This design was run with modified .lib files in place of the original ASAP7 PDK's. Gate delays, capacitances and power were changed (see the excerpt below), so these are not the results of the original ASAP7. The PDK's .lef, .gds and wire RC files are unchanged.

**src/rtl/sd_bd_fetch_if.sv**
```systemverilog
// Handshake bundle between the descriptor fetch engine, the sd_bd ring and the SD data master.
// The master modport is the fetch engine's view; slave is the ring/data-master side.
interface sd_bd_fetch_if #(
  parameter int MEM_W        = 16,
  parameter int BD_W         = 8,
  parameter int WORDS_PER_BD = 4
);
  localparam int F = MEM_W * WORDS_PER_BD / 2;

  logic [BD_W-1:0]  free_bd;
  logic             re_s;
  logic             ack_o_s;
  logic [MEM_W-1:0] dat_out_s;
  logic             a_cmp;
  logic             desc_valid;
  logic             desc_ready;
  logic [F-1:0]     desc_sys_addr;
  logic [F-1:0]     desc_card_addr;
  logic             xfer_done;

  modport master (
    output re_s, a_cmp, desc_valid, desc_sys_addr, desc_card_addr,
    input  free_bd, ack_o_s, dat_out_s, desc_ready, xfer_done
  );

  modport slave (
    input  re_s, a_cmp, desc_valid, desc_sys_addr, desc_card_addr,
    output free_bd, ack_o_s, dat_out_s, desc_ready, xfer_done
  );
endinterface

```
**src/rtl/sd_bd_fetch.sv**
```systemverilog
// Descriptor fetch engine: pops one descriptor from sd_bd word by word, hands it to the
// data master, waits for the transfer and retires the ring entry with a one-cycle a_cmp.
module sd_bd_fetch #(
  parameter int MEM_W        = 16,
  parameter int BD_W         = 8,
  parameter int BD_SIZE      = 8,
  parameter int WORDS_PER_BD = 4,
  parameter int ACK_TIMEOUT  = 255
) (
  input  logic               clk,
  input  logic               rst,
  sd_bd_fetch_if.master      bus,
  input  logic               en,
  input  logic               err_clr,
  output logic               busy,
  output logic               fetch_err,
  output logic [15:0]        bd_cnt
);
  localparam int F     = MEM_W * WORDS_PER_BD / 2;
  localparam int IDX_W = (WORDS_PER_BD > 2) ? $clog2(WORDS_PER_BD) : 1;
  localparam int TO_W  = $clog2(ACK_TIMEOUT + 1);

  localparam logic [IDX_W-1:0] LAST_IDX = IDX_W'(WORDS_PER_BD - 1);
  localparam logic [IDX_W-1:0] HALF_IDX = IDX_W'(WORDS_PER_BD / 2);
  localparam logic [TO_W-1:0]  TO_LAST  = TO_W'(ACK_TIMEOUT - 1);
  localparam logic [BD_W-1:0]  RING_SZ  = BD_W'(BD_SIZE);

  typedef enum logic [2:0] {IDLE, REQ, GAP, PRESENT, BUSY, CMP, SETTLE} state_t;

  state_t           state;
  logic [IDX_W-1:0] word_idx;
  logic [TO_W-1:0]  to_cnt;
  logic             re_s_q;
  logic             a_cmp_q;
  logic             desc_valid_q;
  logic [F-1:0]     sys_addr_q;
  logic [F-1:0]     card_addr_q;

  // Anything above the ring depth is as good as empty, so only strictly-less starts a fetch.
  logic         ring_has_bd;
  logic [F-1:0] word_top;
  assign ring_has_bd = bus.free_bd < RING_SZ;
  // Words shift in from the top, so after a half's worth of words word 0 sits in the LSBs.
  assign word_top    = F'(bus.dat_out_s) << (F - MEM_W);

  assign bus.re_s           = re_s_q;
  assign bus.a_cmp          = a_cmp_q;
  assign bus.desc_valid     = desc_valid_q;
  assign bus.desc_sys_addr  = sys_addr_q;
  assign bus.desc_card_addr = card_addr_q;

  // NOTE: all state uses non-blocking assignments; where two assignments to the same
  // register fire in one cycle the later one in this block takes effect.
  always_ff @(posedge clk or negedge rst) begin
    if (!rst) begin
      state        <= IDLE;
      word_idx     <= '0;
      to_cnt       <= '0;
      re_s_q       <= 1'b0;
      a_cmp_q      <= 1'b0;
      desc_valid_q <= 1'b0;
      busy         <= 1'b0;
      fetch_err    <= 1'b0;
      bd_cnt       <= '0;
      sys_addr_q   <= '0;
      card_addr_q  <= '0;
    end else begin
      if (err_clr) fetch_err <= 1'b0;

      case (state)
        IDLE: begin
          if (en && ring_has_bd && !fetch_err) begin
            state    <= REQ;
            re_s_q   <= 1'b1;
            busy     <= 1'b1;
            word_idx <= '0;
            to_cnt   <= '0;
          end
        end
        REQ: begin
          if (bus.ack_o_s) begin
            re_s_q <= 1'b0;
            to_cnt <= '0;
            if (word_idx < HALF_IDX) sys_addr_q  <= (sys_addr_q  >> MEM_W) | word_top;
            else                     card_addr_q <= (card_addr_q >> MEM_W) | word_top;
            if (word_idx == LAST_IDX) begin
              state        <= PRESENT;
              desc_valid_q <= 1'b1;
            end else begin
              state    <= GAP;
              word_idx <= word_idx + IDX_W'(1);
            end
          end else if (to_cnt == TO_LAST) begin
            // Abandon the descriptor; the entry stays in the ring because no a_cmp is sent.
            re_s_q    <= 1'b0;
            fetch_err <= 1'b1;
            busy      <= 1'b0;
            to_cnt    <= '0;
            state     <= IDLE;
          end else begin
            to_cnt <= to_cnt + TO_W'(1);
          end
        end
        GAP: begin
          state  <= REQ;
          re_s_q <= 1'b1;
        end
        PRESENT: begin
          if (bus.desc_ready) begin
            desc_valid_q <= 1'b0;
            state        <= BUSY;
          end
        end
        BUSY: begin
          if (bus.xfer_done) begin
            a_cmp_q <= 1'b1;
            bd_cnt  <= bd_cnt + 16'd1;
            state   <= CMP;
          end
        end
        CMP: begin
          a_cmp_q <= 1'b0;
          state   <= SETTLE;
        end
        SETTLE: begin
          // Gives sd_bd a cycle to publish the updated free_bd before IDLE samples it.
          busy  <= 1'b0;
          state <= IDLE;
        end
        default: state <= IDLE;
      endcase
    end
  end
endmodule

```
**src/flat_wrapper.sv**
```systemverilog
// flat-port wrapper written by rule: the top's interface ports become plain ports
module sd_bd_fetch_flat 
#(
  parameter int MEM_W        = 16,
  parameter int BD_W         = 8,
  parameter int BD_SIZE      = 8,
  parameter int WORDS_PER_BD = 4,
  parameter int ACK_TIMEOUT  = 255
)
  (clk, rst, en, err_clr, busy, fetch_err, bd_cnt, bus_re_s, bus_a_cmp, bus_desc_valid, bus_desc_sys_addr, bus_desc_card_addr, bus_free_bd, bus_ack_o_s, bus_dat_out_s, bus_desc_ready, bus_xfer_done);
  sd_bd_fetch_if #(.MEM_W(MEM_W), .BD_W(BD_W), .WORDS_PER_BD(WORDS_PER_BD)) bus_i ();
  input  logic clk;
  input  logic rst;
  input  logic en;
  input  logic err_clr;
  output logic busy;
  output logic fetch_err;
  output logic [15:0] bd_cnt;
  output wire logic [$bits(bus_i.re_s)-1:0] bus_re_s;
  output wire logic [$bits(bus_i.a_cmp)-1:0] bus_a_cmp;
  output wire logic [$bits(bus_i.desc_valid)-1:0] bus_desc_valid;
  output wire logic [$bits(bus_i.desc_sys_addr)-1:0] bus_desc_sys_addr;
  output wire logic [$bits(bus_i.desc_card_addr)-1:0] bus_desc_card_addr;
  input wire logic [$bits(bus_i.free_bd)-1:0] bus_free_bd;
  input wire logic [$bits(bus_i.ack_o_s)-1:0] bus_ack_o_s;
  input wire logic [$bits(bus_i.dat_out_s)-1:0] bus_dat_out_s;
  input wire logic [$bits(bus_i.desc_ready)-1:0] bus_desc_ready;
  input wire logic [$bits(bus_i.xfer_done)-1:0] bus_xfer_done;
  assign bus_re_s = bus_i.re_s;
  assign bus_a_cmp = bus_i.a_cmp;
  assign bus_desc_valid = bus_i.desc_valid;
  assign bus_desc_sys_addr = bus_i.desc_sys_addr;
  assign bus_desc_card_addr = bus_i.desc_card_addr;
  assign bus_i.free_bd = bus_free_bd;
  assign bus_i.ack_o_s = bus_ack_o_s;
  assign bus_i.dat_out_s = bus_dat_out_s;
  assign bus_i.desc_ready = bus_desc_ready;
  assign bus_i.xfer_done = bus_xfer_done;
  sd_bd_fetch #(.MEM_W(MEM_W), .BD_W(BD_W), .BD_SIZE(BD_SIZE), .WORDS_PER_BD(WORDS_PER_BD), .ACK_TIMEOUT(ACK_TIMEOUT)) u_core (.clk(clk), .rst(rst), .bus(bus_i), .en(en), .err_clr(err_clr), .busy(busy), .fetch_err(fetch_err), .bd_cnt(bd_cnt));
endmodule
```
**config.mk**
```make
export PLATFORM = asap7
export DESIGN_NAME = sd_bd_fetch_flat
export DESIGN_NICKNAME = d
export VERILOG_FILES = /design/src/rtl/sd_bd_fetch_if.sv /design/src/rtl/sd_bd_fetch.sv /design/src/flat_wrapper.sv
export SDC_FILE = /design/constraint.sdc
export NUM_CORES = 1
export LEC_CHECK = 0
export ABC_CLOCK_PERIOD_IN_PS = 750
export BUFFER_PORTS_ARGS = -buffer_cell BUFx2_ASAP7_75t_R
export CORE_ASPECT_RATIO = 0.6
export CORE_MARGIN = 1
export CORE_UTILIZATION = 50
export CORNER = TC
export CTS_BUF_LIST = BUFx8_ASAP7_75t_R
export DETAILED_ROUTE_END_ITERATION = 16
export HOLD_SLACK_MARGIN = 15.0
export PLACE_DENSITY = 0.76
export SYNTH_ARGS = -nofsm -noshare
export SYNTH_HDL_FRONTEND = slang
export SYNTH_SLANG_ARGS = --single-unit
export TC_NLDM_LIB_FILES = /design/modified/asap7sc7p5t_AO_RVT_TT_nldm_211120.lib /design/modified/asap7sc7p5t_INVBUF_RVT_TT_nldm_220122.lib /design/modified/asap7sc7p5t_OA_RVT_TT_nldm_211120.lib /design/modified/asap7sc7p5t_SIMPLE_RVT_TT_nldm_211120.lib /design/modified/asap7sc7p5t_SEQ_RVT_TT_nldm_220123.lib
```
**constraint.sdc**
```tcl
# times in ps, capacitances in fF
create_clock -name clk -period 750 [get_ports clk]
set_clock_uncertainty 5 [all_clocks]
set_input_delay 75 -clock clk [delete_from_list [all_inputs] [get_ports clk]]
set_output_delay 75 -clock clk [all_outputs]
set_load 0.5 [all_outputs]
```
**asap7_excerpts/config.mk**
```make
# Excerpt of asap7/config.mk
# The design's config.mk overrides what is set with ?=.
export DONT_USE_CELLS          = *x1p*_ASAP7* *xp*_ASAP7*
export DONT_USE_CELLS          += SDF* ICG*
export PLACE_DENSITY ?= 0.60
export MIN_ROUTING_LAYER       ?= M2
export MIN_CLK_ROUTING_LAYER   ?= M4
export MAX_ROUTING_LAYER       ?= M7
```
**asap7_excerpts/tech.lef**
```lef
# Excerpt of asap7/lef/asap7_tech_1x_201209.lef
LAYER M1
  TYPE ROUTING ;
  DIRECTION VERTICAL ;
  PITCH 0.036 ;
  WIDTH 0.018 ;
END M1
LAYER M2
  TYPE ROUTING ;
  DIRECTION HORIZONTAL ;
  WIDTH 0.018 ;
  PITCH 0.045 0.036 ;
END M2
LAYER M3
  TYPE ROUTING ;
  DIRECTION VERTICAL ;
  PITCH 0.036 ;
  WIDTH 0.018 ;
END M3
LAYER M4
  TYPE ROUTING ;
  DIRECTION HORIZONTAL ;
  PITCH 0.048 ;
  WIDTH 0.024 ;
END M4
LAYER M5
  TYPE ROUTING ;
  DIRECTION VERTICAL ;
  PITCH 0.048 ;
  WIDTH 0.024 ;
END M5
LAYER M6
  TYPE ROUTING ;
  DIRECTION HORIZONTAL ;
  PITCH 0.064 ;
  WIDTH 0.032 ;
END M6
LAYER M7
  TYPE ROUTING ;
  DIRECTION VERTICAL ;
  PITCH 0.064 ;
  WIDTH 0.032 ;
  TYPE ROUTING ;
  DIRECTION VERTICAL ;
END M7
# Excerpt of asap7/lef/asap7sc7p5t_28_R_1x_220121a.lef
SITE asap7sc7p5t
  CLASS CORE ;
  SIZE 0.054 BY 0.270 ;
END asap7sc7p5t
```
**asap7_excerpts/setRC.tcl**
```tcl
# Excerpt of asap7/setRC.tcl
# Resistance in kohm and capacitance in fF, per um of wire. Final timing uses extracted values instead.
set_layer_rc -layer M2 -resistance 4.62311E-02 -capacitance 1.84542E-01
set_layer_rc -layer M3 -resistance 3.63251E-02 -capacitance 1.53955E-01
set_layer_rc -layer M4 -resistance 2.03083E-02 -capacitance 1.89434E-01
set_layer_rc -layer M5 -resistance 1.93005E-02 -capacitance 1.71593E-01
set_layer_rc -layer M6 -resistance 1.18619E-02 -capacitance 1.76146E-01
set_layer_rc -layer M7 -resistance 1.25311E-02 -capacitance 1.47030E-01
set_wire_rc -signal -resistance 3.23151E-02 -capacitance 1.73323E-01
set_wire_rc -clock -resistance 5.13971E-02 -capacitance 1.44549E-01
```
**asap7_excerpts/modified/cells.lib**
```liberty
/* Modified .lib (not the original ASAP7 values) */
/* An excerpt, not the whole library; the values are the modified ones that the flow read. Cells:
   for some kinds of gate, the type with the most instances after synthesis of run 1. It also covers
   part of the worst setup path after layout of run 1. Some of that path's arcs have their delay
   table, with only the index points near the path's slews and loads. Of an arc's conditions, only
   those that set its delay on the path are kept. The other tables are samples, cut to their first
   index points. All files have the units and conditions of the first. Everything else is left out.
   */
/* /design/modified/asap7sc7p5t_AO_RVT_TT_nldm_211120.lib (modified) */
library (asap7sc7p5t_AO_RVT_TT_nldm_211120) {
  delay_model : table_lookup;
  capacitive_load_unit (1,ff);
  leakage_power_unit : "1pW";
  time_unit : "1ps";
  voltage_unit : "1V";
  input_threshold_pct_fall : 50;
  input_threshold_pct_rise : 50;
  nom_voltage : 0.7;
  output_threshold_pct_fall : 50;
  output_threshold_pct_rise : 50;
  slew_lower_threshold_pct_fall : 10;
  slew_lower_threshold_pct_rise : 10;
  slew_upper_threshold_pct_fall : 90;
  slew_upper_threshold_pct_rise : 90;
  lu_table_template (delay_template_7x7_x1) {
    variable_1 : input_net_transition;
    variable_2 : total_output_net_capacitance;
  }
  cell (AO21x1_ASAP7_75t_R) {
    area : 0.08748;
    leakage_power () {
      value : 175.933;
    }
    pin (Y) {
      direction : output;
      function : "(A1 * A2) + (B)";
      timing () {
        related_pin : "B";
        timing_sense : positive_unate;
        timing_type : combinational;
        when : "(!A1 * A2)";
        cell_rise (delay_template_7x7_x1) {
          index_1 ("10, 20");
          index_2 ("0.72, 1.44");
          values ( \
            "13.3426, 16.0006", \
            "15.8954, 18.5615" \
          );
        }
      }
    }
    pin (A1) {
      direction : input;
      capacitance : 0.522663;
      rise_capacitance : 0.522663;
      fall_capacitance : 0.51463;
    }
    pin (A2) {
      direction : input;
      capacitance : 0.535819;
      rise_capacitance : 0.535819;
      fall_capacitance : 0.535433;
    }
    pin (B) {
      direction : input;
      capacitance : 0.536493;
      rise_capacitance : 0.530639;
      fall_capacitance : 0.536493;
    }
  }
}
/* /design/modified/asap7sc7p5t_INVBUF_RVT_TT_nldm_220122.lib (modified) */
library (asap7sc7p5t_INVBUF_RVT_TT_nldm_211120) {
  lu_table_template (delay_template_7x7_x1) {
    variable_1 : input_net_transition;
    variable_2 : total_output_net_capacitance;
  }
  power_lut_template (power_template_7x7_x1) {
    variable_1 : input_transition_time;
    variable_2 : total_output_net_capacitance;
  }
  cell (BUFx2_ASAP7_75t_R) {
    area : 0.0729;
    leakage_power () {
      value : 160.983;
    }
    pin (Y) {
      direction : output;
      function : "A";
    }
    pin (A) {
      direction : input;
      capacitance : 0.475508;
      rise_capacitance : 0.475508;
      fall_capacitance : 0.475465;
    }
  }
  cell (BUFx3_ASAP7_75t_R) {
    area : 0.08748;
    pin (Y) {
      direction : output;
      function : "A";
      timing () {
        related_pin : "A";
        timing_sense : positive_unate;
        timing_type : combinational;
        cell_rise (delay_template_7x7_x1) {
          index_1 ("160, 320");
          index_2 ("11.52, 23.04, 46.08");
          values ( \
            "61.2968, 77.696, 110.41", \
            "75.1608, 91.4481, 123.97" \
          );
        }
      }
    }
    pin (A) {
      direction : input;
      capacitance : 0.560335;
      rise_capacitance : 0.560335;
      fall_capacitance : 0.560314;
    }
  }
  cell (INVx1_ASAP7_75t_R) {
    area : 0.04374;
    leakage_power () {
      value : 72.6455;
    }
    pin (Y) {
      direction : output;
      function : "!A";
      timing () {
        related_pin : "A";
        timing_sense : negative_unate;
        timing_type : combinational;
        cell_rise (delay_template_7x7_x1) {
          index_1 ("5, 10");
          index_2 ("0.72, 1.44, 2.88");
          values ( \
            "6.00922, 8.56189, 13.5507", \
            "7.56844, 10.1058, 15.0622" \
          );
        }
      }
      internal_power () {
        related_pin : "A";
        rise_power (power_template_7x7_x1) {
          index_1 ("5, 10");
          index_2 ("0.72, 1.44, 2.88");
          values ( \
            "0.14346, 0.147213, 0.149749", \
            "0.13716, 0.140701, 0.141785" \
          );
        }
      }
    }
    pin (A) {
      direction : input;
      capacitance : 0.595131;
      rise_capacitance : 0.595131;
      fall_capacitance : 0.594861;
    }
  }
}
/* /design/modified/asap7sc7p5t_OA_RVT_TT_nldm_211120.lib (modified) */
library (asap7sc7p5t_OA_RVT_TT_nldm_211120) {
  lu_table_template (delay_template_7x7_x1) {
    variable_1 : input_net_transition;
    variable_2 : total_output_net_capacitance;
  }
  power_lut_template (power_template_7x7_x1) {
    variable_1 : input_transition_time;
    variable_2 : total_output_net_capacitance;
  }
  cell (OA21x2_ASAP7_75t_R) {
    area : 0.10206;
    leakage_power () {
      value : 238.281;
    }
    pin (Y) {
      direction : output;
      function : "(A1 * B) + (A2 * B)";
      timing () {
        related_pin : "A1";
        timing_sense : positive_unate;
        timing_type : combinational;
        cell_rise (delay_template_7x7_x1) {
          index_1 ("5, 10, 20");
          index_2 ("1.44, 2.88");
          values ( \
            "22.297, 26.1955", \
            "23.9047, 27.8005", \
            "27.404, 31.2406" \
          );
        }
      }
      internal_power () {
        related_pin : "B";
        when : "(!A1 * A2)";
        rise_power (power_template_7x7_x1) {
          index_1 ("5, 10");
          index_2 ("1.44, 2.88, 5.76");
          values ( \
            "0.199093, 0.208714, 0.218476", \
            "0.194849, 0.20418, 0.214191" \
          );
        }
      }
    }
    pin (A1) {
      direction : input;
      capacitance : 0.676714;
      rise_capacitance : 0.667517;
      fall_capacitance : 0.676714;
    }
    pin (A2) {
      direction : input;
      capacitance : 0.713567;
      rise_capacitance : 0.712387;
      fall_capacitance : 0.713567;
    }
    pin (B) {
      direction : input;
      capacitance : 0.698638;
      rise_capacitance : 0.698638;
      fall_capacitance : 0.689435;
    }
  }
}
/* /design/modified/asap7sc7p5t_SIMPLE_RVT_TT_nldm_211120.lib (modified) */
library (asap7sc7p5t_SIMPLE_RVT_TT_nldm_211120) {
  lu_table_template (delay_template_7x7_x1) {
    variable_1 : input_net_transition;
    variable_2 : total_output_net_capacitance;
  }
  cell (AND2x2_ASAP7_75t_R) {
    area : 0.08748;
    leakage_power () {
      value : 257.632;
    }
    pin (Y) {
      direction : output;
      function : "(A * B)";
      timing () {
        related_pin : "B";
        timing_sense : positive_unate;
        timing_type : combinational;
        cell_rise (delay_template_7x7_x1) {
          index_1 ("40, 80, 160");
          index_2 ("1.44, 2.88");
          values ( \
            "36.7739, 41.3934", \
            "45.2659, 49.9357", \
            "56.43, 61.3567" \
          );
        }
      }
    }
    pin (A) {
      direction : input;
      capacitance : 0.517159;
      rise_capacitance : 0.517159;
      fall_capacitance : 0.50301;
    }
    pin (B) {
      direction : input;
      capacitance : 0.563165;
      rise_capacitance : 0.562847;
      fall_capacitance : 0.563165;
    }
  }
  cell (NAND2x1_ASAP7_75t_R) {
    area : 0.08748;
    leakage_power () {
      value : 115.869;
    }
    pin (Y) {
      direction : output;
      function : "(!A) + (!B)";
      timing () {
        related_pin : "A";
        timing_sense : negative_unate;
        timing_type : combinational;
        cell_rise (delay_template_7x7_x1) {
          index_1 ("80, 160, 320");
          index_2 ("2.88, 5.76, 11.52");
          values ( \
            "68.1258, 90.4377, 126.522", \
            "93.8818, 124.757, 171.776", \
            "131.107, 172.887, 237.525" \
          );
        }
      }
    }
    pin (A) {
      direction : input;
      capacitance : 1.18822;
      rise_capacitance : 1.18822;
      fall_capacitance : 1.14477;
    }
    pin (B) {
      direction : input;
      capacitance : 1.1884;
      rise_capacitance : 1.18661;
      fall_capacitance : 1.1884;
    }
  }
  cell (NOR2x1_ASAP7_75t_R) {
    area : 0.08748;
    leakage_power () {
      value : 186.283;
    }
    pin (Y) {
      direction : output;
      function : "(!A * !B)";
      timing () {
        related_pin : "A";
        timing_sense : negative_unate;
        timing_type : combinational;
        cell_rise (delay_template_7x7_x1) {
          index_1 ("5, 10");
          index_2 ("0.72, 1.44");
          values ( \
            "12.06, 15.7057", \
            "14.0138, 17.6883" \
          );
        }
      }
    }
    pin (A) {
      direction : input;
      capacitance : 0.86117;
      rise_capacitance : 0.828819;
      fall_capacitance : 0.86117;
    }
    pin (B) {
      direction : input;
      capacitance : 0.874775;
      rise_capacitance : 0.874775;
      fall_capacitance : 0.872651;
    }
  }
  cell (OR3x1_ASAP7_75t_R) {
    area : 0.08748;
    leakage_power () {
      value : 203.5;
    }
    pin (Y) {
      direction : output;
      function : "(A) + (B) + (C)";
    }
    pin (A) {
      direction : input;
      capacitance : 0.485037;
      rise_capacitance : 0.485037;
      fall_capacitance : 0.483318;
    }
    pin (B) {
      direction : input;
      capacitance : 0.453511;
      rise_capacitance : 0.444229;
      fall_capacitance : 0.453511;
    }
    pin (C) {
      direction : input;
      capacitance : 0.453745;
      rise_capacitance : 0.443598;
      fall_capacitance : 0.453745;
    }
  }
  cell (OR4x1_ASAP7_75t_R) {
    area : 0.10206;
    pin (Y) {
      direction : output;
      function : "(A) + (B) + (C) + (D)";
      timing () {
        related_pin : "D";
        timing_sense : positive_unate;
        timing_type : combinational;
        cell_rise (delay_template_7x7_x1) {
          index_1 ("40, 80");
          index_2 ("5.76, 11.52, 23.04");
          values ( \
            "47.9979, 72.211, 120.433", \
            "54.883, 79.1721, 127.418" \
          );
        }
      }
    }
    pin (A) {
      direction : input;
      capacitance : 0.488864;
      rise_capacitance : 0.488864;
      fall_capacitance : 0.485848;
    }
    pin (B) {
      direction : input;
      capacitance : 0.452521;
      rise_capacitance : 0.443681;
      fall_capacitance : 0.452521;
    }
    pin (C) {
      direction : input;
      capacitance : 0.449177;
      rise_capacitance : 0.440364;
      fall_capacitance : 0.449177;
    }
    pin (D) {
      direction : input;
      capacitance : 0.46513;
      rise_capacitance : 0.454929;
      fall_capacitance : 0.46513;
    }
  }
  cell (TIEHIx1_ASAP7_75t_R) {
    area : 0.04374;
    leakage_power () {
      value : 1.28894;
    }
    pin (H) {
      direction : output;
      function : "1";
    }
  }
  cell (XNOR2x2_ASAP7_75t_R) {
    area : 0.16038;
    leakage_power () {
      value : 572.42;
    }
    pin (Y) {
      direction : output;
      function : "(A * B) + (!A * !B)";
      timing () {
        related_pin : "A";
        timing_sense : positive_unate;
        timing_type : combinational;
        when : "B";
        cell_rise (delay_template_7x7_x1) {
          index_1 ("5, 10, 20");
          index_2 ("1.44, 2.88");
          values ( \
            "23.6847, 27.6819", \
            "24.9335, 28.9302", \
            "27.3651, 31.3484" \
          );
        }
      }
    }
    pin (A) {
      direction : input;
      capacitance : 0.992108;
      rise_capacitance : 0.987761;
      fall_capacitance : 0.992108;
    }
    pin (B) {
      direction : input;
      capacitance : 0.959155;
      rise_capacitance : 0.959155;
      fall_capacitance : 0.852485;
    }
  }
}
/* /design/modified/asap7sc7p5t_SEQ_RVT_TT_nldm_220123.lib (modified) */
library (asap7sc7p5t_SEQ_RVT_TT_nldm_220123) {
  lu_table_template (delay_template_7x7) {
    variable_1 : input_net_transition;
    variable_2 : total_output_net_capacitance;
  }
  power_lut_template (passive_power_template_7x1) {
    variable_1 : input_transition_time;
  }
  cell (DFFASRHQNx1_ASAP7_75t_R) {
    area : 0.37908;
    leakage_power () {
      value : 415.519;
    }
    pin (QN) {
      direction : output;
      function : "IQN";
      timing () {
        related_pin : "CLK";
        timing_sense : non_unate;
        timing_type : rising_edge;
        cell_fall (delay_template_7x7) {
          index_1 ("20, 40, 80");
          index_2 ("2.88, 5.76, 11.52");
          values ( \
            "74.4754, 88.3098, 110.58", \
            "80.3131, 94.1517, 116.437", \
            "88.7805, 102.623, 124.912" \
          );
        }
      }
    }
    pin (CLK) {
      direction : input;
      capacitance : 0.55085;
      rise_capacitance : 0.55085;
      fall_capacitance : 0.548704;
      internal_power () {
        when : "(!D * !RESETN * !SETN * !QN)";
        rise_power (passive_power_template_7x1) {
          index_1 ("5, 10, 20");
          values ( \
            "0.405861, 0.401444, 0.394027" \
          );
        }
      }
    }
    pin (D) {
      direction : input;
      capacitance : 0.668398;
      rise_capacitance : 0.668398;
      fall_capacitance : 0.664918;
    }
    pin (RESETN) {
      direction : input;
      capacitance : 0.88035;
      rise_capacitance : 0.88035;
      fall_capacitance : 0.877416;
    }
    pin (SETN) {
      direction : input;
      capacitance : 1.28455;
      rise_capacitance : 1.28192;
      fall_capacitance : 1.28455;
    }
    ff (IQN,IQNN) {
      clear : "!SETN";
      clocked_on : "CLK";
      next_state : "!D";
      preset : "!RESETN";
    }
  }
}
```
(results with the modified .lib)
Word-level counts from Yosys, hierarchy flattened

Cells that the tools add are included.

RAM bits: 0
Memory bits (read-only): 0
Bits in registers: 98
Latch bits: 0
Input port bits: 31
Logic and storage cells: 86
Memories: 0
Output and inout port bits: 85

Bitwise gates (word level): 3
Equality and inequality tests: 17
Add/sub/neg operators: 3
Reduce and logical (&&, ||, !) cells: 19
Shifts and indexed selects: 0
Multipliers: 0
Divide/modulo/power cells: 0
Mux-type cells: 31
Order comparisons: 2

Operators by type and width:

| cell                    | count |
|---|---|
| $or A16 B32 Y32         | 2 |
| $mux W8                 | 3 |
| $pmux W3 S6             | 1 |
| $add A16 B1 Y16 const B | 1 |
| $pmux W8 S2             | 1 |
| $reduce_and A4 Y1       | 4 |
| $mux W3                 | 5 |
| $mux W1                 | 13 |
| $ne A2 B2 Y1 const B    | 5 |
| $eq A3 B3 Y1 const B    | 3 |
| $reduce_and A3 Y1       | 3 |
| $add A8 B1 Y8 const B   | 1 |
| $eq A8 B8 Y1 const B    | 1 |
| $lt A8 B4 Y1 const B    | 1 |
| $eq A3 B2 Y1 const B    | 2 |
| $mux W2                 | 3 |
| $ne A2 B1 Y1 const B    | 3 |
| $pmux W1 S3             | 2 |
| $reduce_and A2 Y1       | 3 |
| $reduce_bool A2 Y1      | 3 |
| $reduce_bool A3 Y1      | 2 |
| $pmux W1 S2             | 2 |
| $pmux W2 S2             | 1 |
| $eq A3 B1 Y1 const B    | 1 |
| 8 further kinds         | 9 |

Logic depth before layout (Yosys ltp)

Gate-level depths: netlist of run 1.

Depth in word-level cells: 5
Gate-level depth with buffers: 8
Mapped depth without buffers: 5

Least setup slack after synthesis of run 1

Ideal clock, no wire load.

Path type: flip-flop to flip-flop
From: register u_core.bd_cnt[3]
To: register u_core.bd_cnt[15]
Clock period less this slack: 335.5 ps
Arrival: 303.6 ps
Data required time: 718.1 ps
Stages on the path, launching flop included: 7
Buffers on the path: 1
Library setup time: 26.9 ps
Path slack: 414.5 ps
Path through: DFFASRHQNx1 OR4x1 OR4x1 BUFx6f OR4x2 OR5x1 XNOR2x1

Cells in the longest elaborated chain, start to end: 1

RTL lines:

| element                | line               | source |
|---|---|---|
| start, declared        | sd_bd_fetch.sv:17  | `output logic [15:0] bd_cnt` |
| start signal, assigned | sd_bd_fetch.sv:117 | `bd_cnt <= bd_cnt + 16'd1;` |
| $add A16 B1 Y16        | sd_bd_fetch.sv:117 |  |

Every way passes these cells.
A chain may end at the register's enable or synchronous reset.

Worst setup path after layout of run 1

From: register u_core.state[2]
To: register u_core.card_addr_q[27], in the netlist u_core.bus.desc_card_addr[27]

Cells in the longest elaborated chain, start to end: 2

RTL lines:

| element                            | line              | source |
|---|---|---|
| start, declared                    | sd_bd_fetch.sv:30 | `state_t state;` |
| start signal, assigned             | sd_bd_fetch.sv:56 | `state <= IDLE;` |
| start signal, assigned             | sd_bd_fetch.sv:73 | `state <= REQ;` |
| start signal, assigned             | sd_bd_fetch.sv:87 | `state <= PRESENT;` |
| $eq A3 B1 Y1                       | sd_bd_fetch.sv:70 | `case (state)` |
| $reduce_and A3 Y1 (no source line) | n/a               |  |
| end signal, assigned               | sd_bd_fetch.sv:85 | `else card_addr_q <= (card_addr_q >> MEM_W) \| word_top;` |
| end, declared                      | sd_bd_fetch.sv:37 | `logic [F-1:0] card_addr_q;` |

Every way passes these cells.

Use of the excerpt's cells after synthesis of run 1

Instances and area:

| library cell     | count | area of all instances (um2) |
|---|---|---|
| DFFASRHQNx1      | 98    | 37.150 |
| INVx1            | 97    | 4.243 |
| AO21x1           | 43    | 3.762 |
| OA21x2           | 41    | 4.184 |
| AND2x2           | 39    | 3.412 |
| NAND2x1          | 37    | 3.237 |
| BUFx2            | 18    | 1.312 |
| XNOR2x2          | 11    | 1.764 |
| OR3x1            | 11    | 0.962 |
| OR4x1            | 7     | 0.714 |
| NOR2x1           | 7     | 0.612 |
| BUFx3            | 1     | 0.087 |
| TIEHIx1          | 1     | 0.044 |
| other types (14) | 46    | 5.176 |
| all cells        | 457   | 66.660 |

Cell delays on the worst setup path of the routed design of run 1

Loads are pin plus wire capacitance. Wire resistance can move a delay away from a plain table lookup.

Path type: flip-flop to flip-flop
Launch clock arrival: 58.7 ps

Arcs:

| library cell | pins      | transitions  | input wire delay (ps) | input transition (ps) | load capacitance (fF) | arc delay (ps) |
|---|---|---|---|---|---|---|
| DFFASRHQNx1  | CLK to QN | rise to fall | 0.0                   | 21.8                  | 9.41                  | 102.0 |
| NAND2x1      | A to Y    | fall to rise | 1.3                   | 87.2                  | 3.16                  | 72.5 |
| OR4x1        | D to Y    | rise to rise | 0.4                   | 80.0                  | 16.18                 | 96.5 |
| BUFx3        | A to Y    | rise to rise | 1.8                   | 163.2                 | 31.28                 | 85.5 |
| AND2x2       | B to Y    | rise to rise | 10.2                  | 115.6                 | 0.68                  | 47.7 |
| AO21x1       | B to Y    | rise to rise | 0.1                   | 15.0                  | 0.97                  | 15.5 |

Arrival: 492.4 ps
Data required time: 785.6 ps
Path slack: 293.3 ps

(results with the modified .lib)
==> impl_metrics.toml, run 1 <==
[min_path]
hold_class = "primary input to register"

[logic_synthesis]
yosysSeqAreaShare = 0.557
ys_types = 27
syn_inst = 457
ys_ff_latch = 98
syn_area_sq_um = 66.7
yosys_warnings = 1
synth.avg_cell_area_sq_um = 0.146

[sta]
finalHoldViolations = 0
totalNegativeSetupSlack_ps = 0
fin_crit_sh = 0.609
slew_headroom = 0.170
fin_crit_ps = 457
final-setup-viol-count = 0
fin_ws_ps = 293
drv_slew = 0
grt_setup_unrepaired = "false"
worst_pin_slew_ps = 266
holdWs_ps = 19.9
max_freq_mhz = 2190

[setup_path]
critical_path.top_delay_family = "simple AND/OR/NAND/NOR gates"
critical_path_class = "register to register"
worstSetupStartpointType = "register"
cp_cell_sequence = "NAND2x1 > OR4x1 > BUFx3 > AND2x2 > AO21x1"
crit_path_top_delay_cell = "DFFASRHQNx1"
cp-end-kind = "register"
cp_data_arrival_time_ps = 492
cp.required_ps = 786
critPathBufInv = 1
path_max_fanout = 34
max_stage_delay_ps = 102

[placement]
dp.cells = 712
dp_slack_ps = 304
gp_congestion = 0.556
dp_hpwl_um = 944
placed_area_sq_um = 79.5
port_buffers = 112

[die]
die_w_um = 16.9
core_area_sq_um = 128
die_h_um = 10.9
io_pins = 116
start_util = 0.520
num_rows = 32
die_area_sq_um = 185

[detailed_routing]
drt_first_pass_iters = 2
vias = 4651
vias_per_cell = 6.39
routed_wl_um = 1280
drc = 0
detail-route-antenna-nets = 0
drt_iter0_drc = 106
wl_per_cell_um = 1.76

[global_routing]
grt_use_total = 0.0863
overflow = 0
grt_pass1_wl_um = 2070
grt_pass1_vias = 4319
grt_max_degree = 58

[clock_tree]
cts_buffers = 9
h-tree-depth = 3
clk_pin_slew_ps = 22
cts_resized = 0
cts_tree = "built"
postCtsSetupBuffers = 0
cts.sinks = 98
root_buffer = "BUFx8"
cts_buffer_depth = 2
clk_latency_ps = 61
holdBufCountCts = 0

[pwr]
p_per_area_nw_per_um2 = 10300
power.total_uw = 840
p_leak_nw = 81.5
peakVddDrop_mv = 2.86

[status]
status = "finished clean"

[final_layout]
final_common_cell = "BUFx2"
antennaDiodeCount = 0
nNetsFinal = 690
final_cell_mix = "111 x BUFx2, 98 x DFFASRHQNx1, 98 x TIEHIx1"
fin_util = 0.637
layout-drive-gt1-share = 0.354
synthToLayoutAreaGrowth_pct = 22.6
fillers = 678
fin_area_sq_um = 81.7
stdcell_count = 728

[job]
maxCapViolCount = 0
[cell type report]
cell class                      count  area [sq um]  area share
Timing Repair Buffer              115          8.44       0.103
Clock inverter                      7         0.642     0.00785
Multi-Input combinational cell    239          23.5       0.287
Tap cell                           64          1.87      0.0228
Clock buffer                        9          1.57      0.0193
Sequential cell                    98          37.1       0.455
Inverter                           98          4.30      0.0526
Tie cell                           98          4.29      0.0524
[worst register-to-register path, stage by stage, from the launching register on]
cell         delay, ps
DFFASRHQNx1        102
NAND2x1             74
OR4x1               97
BUFx3               87
AND2x2              58
AO21x1              16
[routing by layer]
| layer | vias to the layer above | GRT usage | wire (um) | part of all wire |
|---|---|---|---|---|
| M3 | 323 | 0.151 | 578 | 0.45 |
| M5 | 0 | 0.0277 | 50 | 0.039 |
| M7 | - | 0 | 0 | 0 |
| M2 | 2542 | 0.209 | 480 | 0.37 |
| M1 | 1722 | - | - | - |
| M6 | 0 | 0 | 0 | 0 |
| M4 | 64 | 0.0412 | 174 | 0.14 |
[kinds of logic after synthesis]
kind of cell,after synthesis,share of synthesized area
other,1,0.000656
XOR/XNOR,13,0.0317
buffers and inverters,119,0.0899
AND/OR/NAND/NOR,125,0.169
flip-flops,98,0.557
AO/OA/AOI/OAI,101,0.151
[registers in the layout (all words and copies together), names as in the netlist]
name                       cells
u_core.bus.desc_valid          1
u_core.busy                    1
u_core.bus.desc_sys_addr      32
u_core.fetch_err               1
u_core.bus.re_s                1
u_core.to_cnt                  8
u_core.state                   3
u_core.word_idx                2
u_core.bd_cnt                 16
u_core.bus.a_cmp               1
u_core.bus.desc_card_addr     32
[worst paths after layout]
check                                 startpoint                            end  slack, ps  cells after the start
worst max-delay path             u_core.state[2]  u_core.bus.desc_card_addr[27]        293                      5
worst min-delay path                     err_clr               u_core.fetch_err         20                      2
worst max register to register   u_core.state[2]  u_core.bus.desc_card_addr[27]        293                      5
worst min register to register  u_core.bus.a_cmp               u_core.bus.a_cmp         53                      1
max in group asynchronous                    rst   u_core.bus.desc_sys_addr[28]        514                      2
min in group asynchronous                    rst    u_core.bus.desc_sys_addr[7]         28                      1
[report_power, final]
group	leakage [nW]	switching, mW	internal, mW
sequential	23.6	0.0395	0.331
combinational	54.3	0.120	0.215
clock	3.63	0.0620	0.0715
[synth_stat cells]
cell type,n,area (sq um)
OA21x2,41,4.18
OAI21x1,9,1.05
OR2x2,9,0.787
OR3x1,11,0.962
DFFASRHQNx1,98,37.1
AND2x2,39,3.41
XNOR2x1,2,0.350
BUFx2,18,1.31
AND4x1,2,0.204
INVx1,97,4.24
XNOR2x2,11,1.76
OAI22x1,1,0.146
AOI211x1,1,0.175
NAND2x1,37,3.24
AO32x1,3,0.350
AO21x1,43,3.76
INVx2,1,0.0583
BUFx6f,2,0.292
BUFx3,1,0.0875
AO22x1,1,0.131
TIEHIx1,1,0.0437
AND3x1,6,0.525
NOR2x1,7,0.612
OR5x1,4,0.467
AOI22x1,2,0.292
OR4x1,7,0.714
OR4x2,3,0.350
(Power assumes the default switching activity.)
==> inputs of run 2 (changes only) <==
Settings changed: ABC_AREA set to 1, ABC_CLOCK_PERIOD_IN_PS 750 to 470.
Clock period 750 ps to 470 ps, I/O delays scaled along.
(results with the modified .lib)
==> run 2 against run 1 <==
Effect of this change:
- first-iteration DRC count up 29%
- clock-buffer cell count unchanged
- largest cell class unchanged
- sequential share of layout area down 3.4 points
- utilization down 1.6 points
- clock power up 60%
- global-route usage down 0.32 points
==> impl_metrics.toml, run 2 <==
[final_layout]
layout-drive-gt1-share = 0.325
multiInputGateArea_sq_um = 26.9
nNetsFinal = 769
fillers = 795
stdcell_count = 810
final_common_cell = "BUFx2"
register_area_sq_um = 37.1
final_cell_mix = "131 x BUFx2, 128 x INVx1, 98 x DFFASRHQNx1, 98 x TIEHIx1, 94 x NOR2x1"
synthToLayoutAreaGrowth_pct = 21.7
antennaDiodeCount = 0

[pwr]
peakVddDrop_mv = 5.94
p_per_area_nw_per_um2 = 17400
p_leak_nw = 84.9

[sta]
slew_headroom = 0.539
totalNegativeSetupSlack_ps = 0
grt_setup_unrepaired = "false"
finalHoldViolations = 0
max_freq_mhz = 2690
drv_slew = 0
fin_crit_sh = 0.792
fin_crit_ps = 372
worst_pin_slew_ps = 147
final-setup-viol-count = 0

[die]
die_w_um = 17.6
start_util = 0.510
num_rows = 34
io_pins = 116
die_h_um = 11.3
die_area_sq_um = 199
core_area_sq_um = 142

[setup_path]
critical_path_class = "register to register"
crit_path_top_delay_cell = "DFFASRHQNx1"
r2r_start = "u_core.state[1]"
crit_path_start = "u_core.state[1]"
cp_cell_sequence = "INVx2 > OR3x1 > NOR2x2 > AND2x6 > NOR2x1 > AO21x2"
cp-end-kind = "register"
max_stage_delay_ps = 86
critical_path.top_delay_family = "simple AND/OR/NAND/NOR gates"
cp.required_ps = 520
cp_data_arrival_time_ps = 423
critPathBufInv = 1
worstSetupStartpointType = "register"
path_max_fanout = 64

[global_routing]
grt_max_degree = 65
overflow = 0
grt_use_total = 0.0832
grt_pass1_wl_um = 2150
grt_pass1_vias = 4614

[status]
status = "finished clean"

[placement]
dp.cells = 775
gp_congestion = 0.556
dp_hpwl_um = 1000
port_buffers = 112

[clock_tree]
cts_buffers = 9
h-tree-depth = 3
cts.sinks = 98
cts_tree = "built"
clk_latency_ps = 60
root_buffer = "BUFx8"
clk_pin_slew_ps = 23
cts_buffer_depth = 2

[detailed_routing]
wl_per_cell_um = 1.66
route.layer.m2.wl_um = 521
drc = 0
detail-route-antenna-nets = 0
vias_per_cell = 6.12
m3WireLength_um = 623
m4WireLength_um = 153
routed_wl_um = 1350
drt_first_pass_iters = 4
drt_iter0_drc = 137
vias = 4954

[logic_synthesis]
netlist.area_leader.share = 0.512
ys_types = 25
synth-main-ff-cell = "DFFASRHQNx1"
ys_ff_latch = 98
synth.area.top_cells = "DFFASRHQNx1 51%, NOR2x1 11%, AO21x2 7.9%"
async_reset_ff_frac = 1.00
yosys_warnings = 1
netlist.top_cell.by_area = "DFFASRHQNx1"
syn_inst = 513
ys_top_cells_by_count = "128 x INVx1, 98 x DFFASRHQNx1, 94 x NOR2x1, 56 x AO21x2, 24 x AOI21x1"
synth.avg_cell_area_sq_um = 0.141
synth_most_common_cell = "INVx1"
yosysSeqAreaShare = 0.512
syn_area_sq_um = 72.6

[min_path]
hold_class = "primary input to register"
min_from = "bus_dat_out_s[12]"

[job]
maxCapViolCount = 0
run 2: cell count changes in the layout (fill, tap and decap cells not counted), moves of 9 or more:
| cell | previous run | this run |
|---|---|---|
| XNOR2x2 | 11 | 1 |
| AO21x1 | 43 | 18 |
| AND2x2 | 39 | 10 |
| OAI21x1 | 9 | 0 |
| NOR2x1 | 7 | 94 |
| BUFx2 | 111 | 131 |
| INVx1 | 97 | 128 |
| NAND2x1 | 37 | 8 |
| AO21x2 | 0 | 56 |
| OR2x2 | 9 | 0 |
| AOI21x1 | 0 | 24 |
| XOR2x2 | 0 | 14 |
| OA21x2 | 41 | 3 |
run 2: layout make-up:
type | count | area share
tap | 68 | 0.0224
clock buffer | 9 | 0.0178
multi-input combinational | 266 | 0.305
timing repair buffer | 134 | 0.112
inverter | 131 | 0.0654
sequential | 98 | 0.421
clock inverter | 6 | 0.00875
tie | 98 | 0.0485
run 2: cell families after synthesis:
| logic type | share of synthesized area |
|---|---|
| buffers and inverters | 0.117 |
| AND/OR/NAND/NOR | 0.178 |
| AO/OA/AOI/OAI | 0.160 |
| flip-flops | 0.512 |
| XOR/XNOR | 0.0331 |
| other | 0.000603 |
run 2: where the power goes:
part / switching, mW / internal [mW] / leakage [nW]
Sequential: 0.0810 / 0.574 / 24.1
Clock: 0.100 / 0.114 / 3.60
Combinational: 0.233 / 0.435 / 57.2
Total: 0.414 / 1.12 / 84.9
run 2: repair_timing:
| action | 4_1_cts | 5_1_grt |
|---|---|---|
| resized for setup | 0 | 0 |
| endpoints found under the hold margin | 60 | 0 |
| hold buffers | 20 | 0 |
| setup endpoints to repair | 0 | 0 |
| setup buffers | 0 | 0 |
run 2: routing by layer:
metal / share of wire / track usage
M2: 0.39 / 0.196
M3: 0.46 / 0.158
M4: 0.11 / 0.0318
M5: 0.036 / 0.0239
M6: 0 / 0
M7: 0 / 0
run 2: worst paths after layout:
| kind | to | slack, ps | depth (start not counted) |
|---|---|---|---|
| worst max-delay path | u_core.bus.desc_sys_addr[3] | 98 | 6 |
| worst max register to register | u_core.bus.desc_sys_addr[3] | 98 | 6 |
| min in group asynchronous | u_core.bus.desc_sys_addr[21] | 21 | 3 |
| worst min register to register | u_core.bd_cnt[8] | 57 | 1 |
| worst min-delay path | u_core.bus.desc_sys_addr[28] | 18 | 3 |
| max in group asynchronous | u_core.to_cnt[7] | 381 | 3 |
run 2: per-stage QoR:
| step | setup WS (ps) | utilization | power (mW) | cell area (sq um) | hold WS (ps) |
|---|---|---|---|---|---|
| global route | 91.2 | 0.621 | 1.58 | 88.3 | 17.2 |
| detailed placement | 116 | 0.594 | 1.33 | 84.5 | 58.1 |
| floorplan | 180 | - | 1.18 | 76.8 | 20.2 |
| global placement | 119 | 0.594 | 1.32 | 84.5 | 56.5 |
| CTS | 113 | 0.621 | 1.54 | 88.3 | 17.3 |
| finish | 97.6 | 0.621 | 1.54 | 88.3 | 18.4 |
run 2: worst register-to-register path: cells and delay by family, from the launching register on:
kind            cells  stage delay (ps)
buf+inv             1               17
compound gates      1               28
flops               1               86
simple gates        4              232
